File: config.mk
export PLATFORM = asap7
export DESIGN_NAME = weight_serializer
export DESIGN_NICKNAME = d
export VERILOG_FILES = /design/src/rtl/weight_serializer.sv
export SDC_FILE = /design/constraint.sdc
export NUM_CORES = 1
export LEC_CHECK = 0
export BUFFER_PORTS_ARGS = -buffer_cell BUFx2_ASAP7_75t_R
export CAP_MARGIN = 20
export CORE_MARGIN = 2.5
export CORE_UTILIZATION = 30
export CORNER = TC
export DETAILED_ROUTE_END_ITERATION = 8
export GPL_TIMING_DRIVEN = 0
export PLACE_DENSITY = 0.6
export SYNTH_ARGS = -nofsm -noshare
export SYNTH_HDL_FRONTEND = slang
export SYNTH_SLANG_ARGS = --single-unit
File: constraint.sdc
# times in ps, capacitances in fF
create_clock -name clk -period 211 [get_ports clk]
set_input_delay 42.2 -clock clk [delete_from_list [all_inputs] [get_ports clk]]
set_output_delay 42.2 -clock clk [all_outputs]
set_load 10 [all_outputs]
File: src/rtl/weight_serializer.sv
`timescale 1ns/1ps
`default_nettype none
// ============================================================================
//  Module      : weight_serializer
//  Description : Parallel-to-serial converter feeding the bit-serial weight
//                FIFO. One-word holding register plus an LSB-first shifter.
//                Each word emits 1..16 bits according to its precision field.
//                FIFO backpressure stalls the shifter without losing bits.
//  Revision    : 1.0 - initial release
// ============================================================================
module weight_serializer #(
    parameter int MAX_W = 16
) (
    input  logic             clk,
    input  logic             rst_n,
    input  logic             in_valid,
    output logic             in_ready,
    input  logic [MAX_W-1:0] in_data,
    input  logic [3:0]       in_prec,
    input  logic             fifo_full,
    output logic             wr_en,
    output logic             din,
    output logic             busy,
    output logic             word_done
);

    typedef enum logic [0:0] {
        ST_IDLE  = 1'b0,
        ST_SHIFT = 1'b1
    } state_t;

    state_t             r_state;
    state_t             w_state_nxt;

    // Holding register: one word waiting for the shifter
    logic [MAX_W-1:0]   r_hold_data;
    logic [3:0]         r_hold_prec;
    logic               r_hold_v;

    // Shifter: bit 0 is always the next bit to emit
    logic [MAX_W-1:0]   r_sh_data;
    logic [4:0]         r_bits_left;
    logic               r_word_done;

    logic               w_accept;
    logic               w_load;
    logic               w_last;
    logic [4:0]         w_hold_bits;

    assign w_accept    = in_valid && !r_hold_v;
    // A precision code of zero stands for a full 16-bit word
    assign w_hold_bits = (r_hold_prec == 4'd0) ? 5'd16 : {1'b0, r_hold_prec};

    assign in_ready    = !r_hold_v;
    assign busy        = r_hold_v || (r_state == ST_SHIFT);
    assign word_done   = r_word_done;

    // State register
    always_ff @(posedge clk or negedge rst_n) begin
        if (!rst_n) begin
            r_state <= ST_IDLE;
        end else begin
            r_state <= w_state_nxt;
        end
    end

    // Next-state, shifter load decision and serial outputs
    always_comb begin
        w_state_nxt = r_state;
        wr_en       = 1'b0;
        din         = 1'b0;
        w_load      = 1'b0;
        w_last      = 1'b0;
        case (r_state)
            ST_IDLE: begin
                if (r_hold_v) begin
                    w_load      = 1'b1;
                    w_state_nxt = ST_SHIFT;
                end
            end
            ST_SHIFT: begin
                wr_en = !fifo_full;
                // din stays valid while stalled so the FIFO sees a stable bit
                din   = r_sh_data[0];
                if (!fifo_full && (r_bits_left == 5'd1)) begin
                    w_last = 1'b1;
                    // A waiting word is loaded on the same edge: no bubble
                    if (r_hold_v) begin
                        w_load = 1'b1;
                    end else begin
                        w_state_nxt = ST_IDLE;
                    end
                end
            end
            default: begin
                w_state_nxt = ST_IDLE;
            end
        endcase
    end

    // Holding register: a new accept wins over the drain into the shifter
    always_ff @(posedge clk or negedge rst_n) begin
        if (!rst_n) begin
            r_hold_data <= '0;
            r_hold_prec <= '0;
            r_hold_v    <= 1'b0;
        end else if (w_accept) begin
            r_hold_data <= in_data;
            r_hold_prec <= in_prec;
            r_hold_v    <= 1'b1;
        end else if (w_load) begin
            r_hold_v    <= 1'b0;
        end
    end

    // Shifter: load from holding register or advance one bit per write
    always_ff @(posedge clk or negedge rst_n) begin
        if (!rst_n) begin
            r_sh_data   <= '0;
            r_bits_left <= '0;
        end else if (w_load) begin
            r_sh_data   <= r_hold_data;
            r_bits_left <= w_hold_bits;
        end else if (wr_en) begin
            r_sh_data   <= {1'b0, r_sh_data[MAX_W-1:1]};
            r_bits_left <= r_bits_left - 5'd1;
        end
    end

    // One-cycle completion pulse following the last-bit write
    always_ff @(posedge clk or negedge rst_n) begin
        if (!rst_n) begin
            r_word_done <= 1'b0;
        end else begin
            r_word_done <= w_last;
        end
    end

endmodule
`default_nettype wire

==> results of run 1 <==
logic make-up (layout without fill, tap and decap cells):
group / after synthesis / in the layout / share of synthesized area
other cells: 1 / 44 / 0.00132
compound gates: 83 / 83 / 0.262
flops: 44 / 44 / 0.503
simple gates: 48 / 48 / 0.141
buf+inv: 28 / 102 / 0.0818
xor+xnor: 2 / 2 / 0.0101
per-layer routing:
metal,vias to the layer above,GRT usage,share of wire
M1,894,-,-
M6,0,0,0
M5,0,0.0162,0.047
M2,1294,0.0719,0.38
M4,25,0.0111,0.060
M7,-,0,0
M3,79,0.0698,0.51
worst max-delay path by stage:
stage / start / endpoint / cells after the start
after global routing: r_state$_DFF_PN0_ / busy / 4
after CTS: r_state$_DFF_PN0_ / wr_en / 5
after detailed placement: r_bits_left[0]$_DFFE_PN0P_ / r_sh_data[13]$_DFFE_PN0P_ / 6
final: r_state$_DFF_PN0_ / wr_en / 4
after floorplan: r_hold_v$_DFFE_PN0P_ / r_bits_left[1]$_DFFE_PN0P_ / 5
after global placement: r_bits_left[0]$_DFFE_PN0P_ / r_sh_data[0]$_DFFE_PN0P_ / 6
cells in the final DEF (no fill, tap or decap), drive strengths merged, types with 3 or more instances in the layout:
| cell type | Yosys | layout |
|---|---|---|
| AND3 | 6 | 6 |
| NAND2 | 3 | 3 |
| OAI21 | 4 | 4 |
| BUF | 17 | 91 |
| NOR2 | 17 | 17 |
| INV | 11 | 11 |
| AO221 | 3 | 3 |
| AOI21 | 18 | 18 |
| AO21 | 36 | 36 |
| DFFASRHQN | 44 | 44 |
| AND2 | 18 | 18 |
| OA211 | 18 | 18 |
| OA21 | 4 | 4 |
| TIEHI | 1 | 44 |
sequential cells by signal, indices dropped and copies added, names as in the netlist:
| register | cells |
|---|---|
| r_bits_left | 5 |
| r_hold_data | 16 |
| r_hold_prec | 4 |
| r_hold_v | 1 |
| r_sh_data | 16 |
| r_state | 1 |
| word_done | 1 |
repair_timing:
action                                  4_1_cts  5_1_grt
gates cloned                                  3        1
endpoints found under the setup margin       28       33
hold endpoints to repair                     14        3
setup buffers                                13        7
pin swaps                                     8        0
hold buffers                                 14        3
resized for setup                            31       15
where the power goes:
group          total, mW  leakage [nW]  internal, mW  switching (mW)
Clock              0.130         0.819        0.0559          0.0744
Sequential         0.482          7.94         0.403          0.0785
Combinational      0.544          29.9         0.307           0.237
Total               1.16          38.6         0.766           0.390
cell type report:
type	instances	share of cell area
Inverter	11	0.0130
Multi-Input combinational cell	133	0.315
Tap cell	76	0.0493
Timing Repair Buffer	69	0.142
Buffer	15	0.0512
Sequential cell	44	0.371
Tie cell	44	0.0428
Clock buffer	7	0.0159
through the flow:
step / hold WS (ps) / util / setup slack, ps
floorplan: 21.0 / - / -49.8
global placement: 66.7 / 0.370 / -34.5
detailed placement: 67.0 / 0.370 / -36.7
CTS: 0.126 / 0.407 / -50.9
global route: 9.11 / 0.421 / -49.0
finish: 13.6 / 0.421 / -41.6
worst reg2reg max path, delay by kind of cell, from the launching register on:
kind            cells  stage delay [ps]
compound gates      2               47
buf+inv             5              104
flops               1               74
==> results.py, run 1 <==
metrics = {
    "layout": {
        "diodes": 0,
        "final_nets": 347,
        "num-fill-cells": 531,
        "fin_cells": 399,
        "fin_area_um2": 45.0,
        "drive_gt1_frac": 0.452,
        "regArea_um2": 16.7,
        "area_growth_pct": 35.8,
        "multi_input_area_um2": 14.2,
    },
    "power": {
        "p_per_area_nw_per_um2": 25700,
        "power_leakage_nw": 38.6,
        "vdd_drop_max_mv": 5.73,
        "total_power_mw": 1.16,
    },
    "route": {
        "num_vias": 2292,
        "drt_wl_total_um": 695,
        "wl_m3_um": 352,
        "first_iter_violations": 29,
        "postRouteAntennaNets": 0,
        "wl_m4_um": 42,
        "via_per_inst": 5.74,
        "dr.pass1.iters": 2,
        "drc": 0,
        "avgRoutedWirePerCell_um": 1.74,
        "m2Wirelength_um": 266,
    },
    "clocking": {
        "clock_sinks": 44,
        "root_buffer": "BUFx2",
        "h-tree-depth": 2,
        "tritoncts": "built",
        "numCtsBuffers": 5,
        "clkLatencyLatePin_ps": 55,
        "clk_pin_slew_ps": 37,
        "clk_path_buf_depth": 2,
    },
    "global_route": {
        "grt_pass1_vias": 2116,
        "grt_use_total": 0.0348,
        "grt_overflow": 0,
        "grt_pass1_wl_mm": 1.09,
        "grt_start_max_net_pins": 45,
    },
    "critical_path": {
        "cp_cell_sequence": "OR2x6 > INVx8 > BUFx12f > BUFx12f",
        "crit_top_cell": "BUFx12f",
        "crit_buf_inv": 3,
        "start_kind": "flip-flop",
        "timing.rr.start": "r_state$_DFF_PN0_",
        "cp_max_fo": 2,
        "cp_top_family": "flip-flops",
        "r2r_slack_ps": -30,
        "critical_path_arrival_ps": 210,
        "critPathRequiredTime_ps": 169,
        "path_class": "flip-flop to output pin",
        "worstRegToRegCells": 7,
        "regToRegEndpoint": "r_sh_data[7]$_DFFE_PN0P_",
        "slowest_stage": "DFFASRHQNx1",
        "max_stage_delay_ps": 74,
        "end_kind": "output pin",
    },
    "synthesis": {
        "synthArstFlopShare": 1.00,
        "synth_area_um2": 33.1,
        "synth_ff_type": "DFFASRHQNx1",
        "synth_top_area_frac": 0.503,
        "ys_seq_elements": 44,
        "synth_area_leaders": "DFFASRHQNx1 50%, AO21x1 9.2%, AOI21x1 6.3%",
        "yosysWarningCount": 1,
        "synth_cell_types": 30,
        "seq_area_frac_synth": 0.503,
        "synthesis.instances": 206,
        "ys_top_cells_by_count": "44 x DFFASRHQNx1, 35 x AO21x1, 18 x AOI21x1, 18 x OA211x2",
        "synth.avg_cell_area_um2": 0.161,
        "synth_top_cell_by_area": "DFFASRHQNx1",
        "synth_most_common_cell": "DFFASRHQNx1",
    },
    "sta": {
        "finalWorstSetupSlack_ps": -41.6,
        "tns_ps": -709,
        "hold_viol": 0,
        "fin_skew_ps": 5.34,
        "fmax_mhz": 3960,
        "tightest_slew_ps": 204,
        "final-setup-viol-count": 30,
        "period_share": 1.20,
        "rsz0062_at_grt": "true",
        "slew_violations": 0,
        "period_minus_slack_ps": 253,
        "slew_headroom": 0.363,
    },
    "hold_path": {
        "holdPathStages": 3,
        "holdPathEnd": "r_hold_prec[3]$_DFFE_PN0P_",
        "min_path_type": "input pin to flip-flop",
        "worstHoldStart": "in_prec[3]",
    },
    "die": {
        "row_count": 38,
        "fp.dieW_um": 15.5,
        "fp.dieH_um": 15.5,
        "io_pins": 29,
        "start_util": 0.310,
        "dieArea_um2": 241,
        "core_um2": 107,
    },
    "placed_design": {
        "dpl_cell_area_um2": 39.6,
        "placed_cells": 353,
        "placement.io_buffers": 28,
        "place.gp.congestion": 0.538,
        "dp.final_hpwl_um": 474,
    },
    "job": {
        "max-cap-violations": 0,
    },
    "status": {
        "status": "finished, violations left",
        "violations": "negative setup slack",
    },
}
Note: power is estimated with default switching activity, not from simulation.
==> run 2, diff against run 1 <==
--- a/config.mk
+++ b/config.mk
@@ -8,11 +8,11 @@
 export BUFFER_PORTS_ARGS = -buffer_cell BUFx2_ASAP7_75t_R
 export CAP_MARGIN = 20
 export CORE_MARGIN = 2.5
-export CORE_UTILIZATION = 30
+export CORE_UTILIZATION = 53
 export CORNER = TC
 export DETAILED_ROUTE_END_ITERATION = 8
 export GPL_TIMING_DRIVEN = 0
-export PLACE_DENSITY = 0.6
+export PLACE_DENSITY = 0.88
 export SYNTH_ARGS = -nofsm -noshare
 export SYNTH_HDL_FRONTEND = slang
 export SYNTH_SLANG_ARGS = --single-unit
==> run 2 against run 1 <==
The flow still finishes with violations (negative setup slack); design area fell by 2.4%; die area fell by 31%; worst setup slack got worse by 8.3 ps; largest cell class unchanged.
==> results.py, run 2 (synthesized netlist as in run 1, its figures left out) <==
metrics = {
    "status": {
        "status": "finished, violations left",
        "violations": "negative setup slack",
    },
    "power": {
        "intPower_uw": 736,
        "p_comb_frac": 0.461,
        "seq_power_share": 0.425,
        "vdd_drop_max_mv": 5.46,
        "power.switching_uw": 403,
        "p_clk_frac": 0.115,
        "power_leakage_nw": 38.3,
        "switching_share": 0.354,
        "p_per_area_nw_per_um2": 25900,
        "total_power_mw": 1.14,
    },
    "die": {
        "row_count": 28,
        "core_um2": 59.2,
        "io_pins": 29,
        "fp.dieH_um": 12.9,
        "start_util": 0.560,
        "dieArea_um2": 167,
        "fp.dieW_um": 12.9,
    },
    "clocking": {
        "clock_sinks": 44,
        "numCtsBuffers": 5,
        "root_buffer": "BUFx2",
        "clk_pin_slew_ps": 40,
        "h-tree-depth": 2,
        "clk_path_buf_depth": 2,
        "clkLatencyLatePin_ps": 57,
        "tritoncts": "built",
    },
    "global_route": {
        "globalRoutem3Util": 0.108,
        "grt.busiest_layer": "M3",
        "grt_pass1_vias": 2251,
        "use_m2": 0.0966,
        "grt_start_max_net_pins": 45,
        "grt_use_total": 0.0501,
        "grt_pass1_wl_mm": 1.09,
        "grtUsagem4": 0.0160,
        "grt_overflow": 0,
    },
    "placed_design": {
        "place.gp.congestion": 0.554,
        "dp.final_hpwl_um": 449,
        "placement.io_buffers": 28,
    },
    "route": {
        "via_per_inst": 6.42,
        "drt_wl_total_um": 722,
        "dr.pass1.iters": 4,
        "drc": 0,
        "avgRoutedWirePerCell_um": 1.94,
        "first_iter_violations": 100,
        "postRouteAntennaNets": 0,
        "num_vias": 2394,
    },
    "layout": {
        "final_nets": 340,
        "largestRegisters": "r_hold_data: 16 flops, r_sh_data: 16 flops, r_bits_left: 5 flops",
        "drive_gt1_frac": 0.429,
        "layout_commonest_cell": "BUFx2",
        "layout_common_cells": "46 x BUFx2, 44 x DFFASRHQNx1, 44 x TIEHIx1",
        "area_growth_pct": 32.5,
        "diodes": 0,
        "num-fill-cells": 244,
    },
    "sta": {
        "fin_skew_ps": 6.65,
        "period_share": 1.24,
        "rsz0062_at_grt": "true",
        "fmax_mhz": 3830,
        "finalWorstSetupSlack_ps": -49.9,
        "tightest_slew_ps": 191,
        "slew_headroom": 0.403,
        "slew_violations": 0,
        "period_minus_slack_ps": 261,
        "hold_viol": 0,
        "final-setup-viol-count": 27,
        "timing.hold.ws_ps": 1.57,
    },
    "critical_path": {
        "path_class": "flip-flop to output pin",
        "critical_path_arrival_ps": 219,
        "max_stage_delay_ps": 67,
        "slowest_stage": "DFFASRHQNx1",
        "critPathRequiredTime_ps": 169,
        "end_kind": "output pin",
        "crit_top_cell": "BUFx12f",
        "start_kind": "flip-flop",
        "cp_max_fo": 2,
        "cp_cell_sequence": "BUFx6f > OR2x6 > INVx5 > BUFx12f > BUFx12f",
    },
    "hold_path": {
        "min_path_type": "input pin to flip-flop",
    },
    "job": {
        "max-cap-violations": 0,
    },
}
run 2: layout make-up:
cell class | instances | area (um2) | share of cell area
Sequential cell | 44 | 16.7 | 0.380
Multi-Input combinational cell | 133 | 14.1 | 0.321
Timing Repair Buffer | 61 | 6.01 | 0.137
Buffer | 16 | 2.27 | 0.0518
Tie cell | 44 | 1.92 | 0.0438
Tap cell | 56 | 1.63 | 0.0372
Clock buffer | 6 | 0.569 | 0.0129
Inverter | 11 | 0.554 | 0.0126
Clock inverter | 2 | 0.160 | 0.00365
run 2: worst paths after layout:
check                                      startpoint                    endpoint  slack (ps)  depth (start not counted)
max                                 r_state$_DFF_PN0_                       wr_en         -50                          5
min                                        in_data[2]  r_hold_data[2]$_DFFE_PN0P_           2                          2
max reg2reg                r_bits_left[1]$_DFFE_PN0P_        r_hold_v$_DFFE_PN0P_         -41                          6
min reg2reg                 r_sh_data[11]$_DFFE_PN0P_   r_sh_data[11]$_DFFE_PN0P_          69                          2
max in group asynchronous                       rst_n  r_hold_data[2]$_DFFE_PN0P_         154                          1
min in group asynchronous                       rst_n    r_sh_data[9]$_DFFE_PN0P_          16                          1
run 2: power by group through the flow:
stage / sequential, mW / clock, mW / combinational (mW)
global placement: 0.487 / 0 / 0.445
global route: 0.489 / 0.136 / 0.543
detailed placement: 0.489 / 0 / 0.452
CTS: 0.477 / 0.130 / 0.506
finish: 0.483 / 0.131 / 0.524
floorplan: 0.485 / 0 / 0.393
run 2: critical path: cells and delay by family (launching register included):
family	cells	cell delay, ps
AND/OR/NAND/NOR	1	28
flip-flops	1	67
buffers and inverters	4	66
run 2: repair_timing:
| item | CTS | global route |
|---|---|---|
| cloned | 2 | 1 |
| gates resized for setup | 35 | 7 |
| hold endpoints to repair | 13 | 3 |
| endpoints found under the setup margin | 27 | 34 |
| setup buffers | 14 | 0 |
| pin swaps | 2 | 8 |
| hold buffers | 13 | 3 |
run 2: stage by stage:
step | worst slack (ps) | std cells | cell area (um2) | util | TNS (ps)
after floorplan | -49.8 | 249 | 35.3 | - | -1433
after global placement | -31.9 | 333 | 39.0 | 0.658 | -566
after detailed placement | -33.0 | 333 | 39.0 | 0.658 | -594
after CTS | -48.7 | 369 | 43.3 | 0.732 | -891
after global routing | -56.4 | 373 | 43.9 | 0.742 | -1039
final | -49.9 | 373 | 43.9 | 0.742 | -915
run 2: per-layer routing:
layer  routed length [um]  vias to the layer above  share of wire
M7                      0                        -              0
M6                      0                        0              0
M5                     34                        0          0.047
M4                     83                       26           0.11
M3                    394                      186           0.55
M2                    208                     1302           0.29
M1                      -                      880              -
==> run 3, diff against run 2 <==
--- a/config.mk
+++ b/config.mk
@@ -13,6 +13,7 @@
 export DETAILED_ROUTE_END_ITERATION = 8
 export GPL_TIMING_DRIVEN = 0
 export PLACE_DENSITY = 0.88
+export SETUP_SLACK_MARGIN = 40.0
 export SYNTH_ARGS = -nofsm -noshare
 export SYNTH_HDL_FRONTEND = slang
 export SYNTH_SLANG_ARGS = --single-unit
==> run 3 against run 2 <==
The run still ends with negative setup slack unresolved; hold slack better by 8.0 ps; register-to-register slack worse by 22 ps; sequential cell count unchanged; die area unchanged; clock skew rose by 0.27 ps; design area grew 5.9%; sequential power up 3%; clock power barely moved; non-clock buffer count up 11; largest cell class unchanged.
==> results.py, run 3 (synthesized netlist as in run 1, its figures left out) <==
metrics = {
    "placed_design": {
        "placement.io_buffers": 28,
        "place.gp.congestion": 0.572,
        "dp.final_hpwl_um": 439,
        "placed_cells": 333,
    },
    "clocking": {
        "clkLatencyLatePin_ps": 59,
        "tritoncts": "built",
        "clk_pin_slew_ps": 43,
        "numCtsBuffers": 5,
        "root_buffer": "BUFx2",
        "clk_path_buf_depth": 2,
        "h-tree-depth": 2,
        "clock_sinks": 44,
    },
    "layout": {
        "layout_common_cells": "45 x BUFx2, 44 x DFFASRHQNx1, 44 x TIEHIx1",
        "final_nets": 351,
        "fin_cells": 384,
        "area_growth_pct": 40.3,
        "drive_gt1_frac": 0.500,
        "regArea_um2": 16.7,
        "num-fill-cells": 192,
        "largestRegisters": "r_hold_data: 16 flops, r_sh_data: 16 flops, r_bits_left: 5 flops",
        "diodes": 0,
        "layout_commonest_cell": "BUFx2",
        "multi_input_area_um2": 14.9,
    },
    "sta": {
        "hold_viol": 0,
        "fmax_mhz": 3610,
        "period_minus_slack_ps": 277,
        "tightest_slew_ps": 199,
        "period_share": 1.31,
        "rsz0062_at_grt": "true",
        "finalWorstSetupSlack_ps": -65.8,
        "slew_violations": 0,
        "slew_headroom": 0.377,
        "final-setup-viol-count": 36,
        "fin_skew_ps": 6.93,
        "timing.hold.ws_ps": 9.56,
    },
    "critical_path": {
        "slowest_stage": "DFFASRHQNx1",
        "max_stage_delay_ps": 68,
        "crit_top_cell": "BUFx12f",
        "critical_path_arrival_ps": 235,
        "cp_max_fo": 2,
        "critPathRequiredTime_ps": 169,
        "start_kind": "flip-flop",
        "path_class": "flip-flop to output pin",
        "cp_cell_sequence": "BUFx6f > OR2x6 > BUFx12f > INVx8 > BUFx12f > BUFx12f",
        "end_kind": "output pin",
    },
    "status": {
        "violations": "negative setup slack",
        "status": "finished, violations left",
    },
    "die": {
        "io_pins": 29,
        "core_um2": 59.2,
        "start_util": 0.560,
        "fp.dieW_um": 12.9,
        "row_count": 28,
        "dieArea_um2": 167,
        "fp.dieH_um": 12.9,
    },
    "power": {
        "p_per_area_nw_per_um2": 26500,
        "power_leakage_nw": 41.6,
        "vdd_drop_max_mv": 5.64,
    },
    "route": {
        "dr.pass1.iters": 4,
        "avgRoutedWirePerCell_um": 2.15,
        "postRouteAntennaNets": 0,
        "drc": 0,
        "via_per_inst": 6.71,
        "first_iter_violations": 141,
        "drt_wl_total_um": 825,
        "num_vias": 2578,
    },
    "job": {
        "max-cap-violations": 0,
    },
    "global_route": {
        "grt_pass1_vias": 2427,
        "grt_overflow": 0,
        "grt_start_max_net_pins": 45,
        "grt_pass1_wl_mm": 1.24,
        "grt_use_total": 0.0590,
    },
    "hold_path": {
        "min_path_type": "input pin to flip-flop",
    },
}
[run 3: layout make-up]
cell class              count  share of cell area
multi-input cells         133               0.321
tie cells                  44              0.0414
inverters                  11              0.0132
clock buffers               6              0.0122
clock inverters             2             0.00345
plain buffers              17              0.0608
flip-flops and latches     44               0.359
well taps                  56              0.0351
repair buffers             71               0.154
[run 3: final timing paths]
check                                         startpoint  cells after the start                         end  slack (ps)
worst max-delay path                   r_state$_DFF_PN0_                      6                       wr_en         -66
worst min-delay path                          in_prec[2]                      3  r_hold_prec[2]$_DFFE_PN0P_          10
worst max register to register         r_state$_DFF_PN0_                     11    r_sh_data[1]$_DFFE_PN0P_         -63
worst min register to register  r_sh_data[8]$_DFFE_PN0P_                      2    r_sh_data[8]$_DFFE_PN0P_          70
max in group asynchronous                          rst_n                      1  r_hold_data[1]$_DFFE_PN0P_         153
min in group asynchronous                          rst_n                      1    r_sh_data[8]$_DFFE_PN0P_          12
[run 3: metrics by stage]
step | setup TNS, ps | worst slack (ps) | power (mW) | utilization | cell area [um2]
after floorplan | -1433 | -49.8 | 0.881 | - | 35.5
after global placement | -555 | -30.1 | 0.935 | 0.661 | 39.1
after detailed placement | -628 | -34.5 | 0.943 | 0.661 | 39.1
after CTS | -894 | -63.0 | 1.19 | 0.770 | 45.6
after global routing | -1365 | -74.1 | 1.27 | 0.786 | 46.5
final | -1139 | -65.8 | 1.23 | 0.786 | 46.5
[run 3: repair_timing]
action | in CTS | in global routing
hold buffers | 16 | 1
gates resized for setup | 59 | 12
hold endpoints to repair | 16 | 1
setup buffers | 17 | 3
setup endpoints to repair | 45 | 49
gates cloned | 5 | 1
pin swaps | 4 | 6
[run 3: critical path: cells and delay by family (launching register included)]
kind | cells | cell delay, ps
buf+inv | 5 | 80
flops | 1 | 68
simple gates | 1 | 26
[run 3: power by group]
part	internal [mW]	switching, mW	total [mW]
sequential	0.403	0.0933	0.496
combinational	0.337	0.268	0.605
clock	0.0483	0.0855	0.134
total	0.788	0.447	1.23
[run 3: metal layers]
layer	track usage	routed length, um
M7	0	0
M6	0	0
M5	0.0276	50
M4	0.0175	109
M3	0.129	435
M2	0.111	230
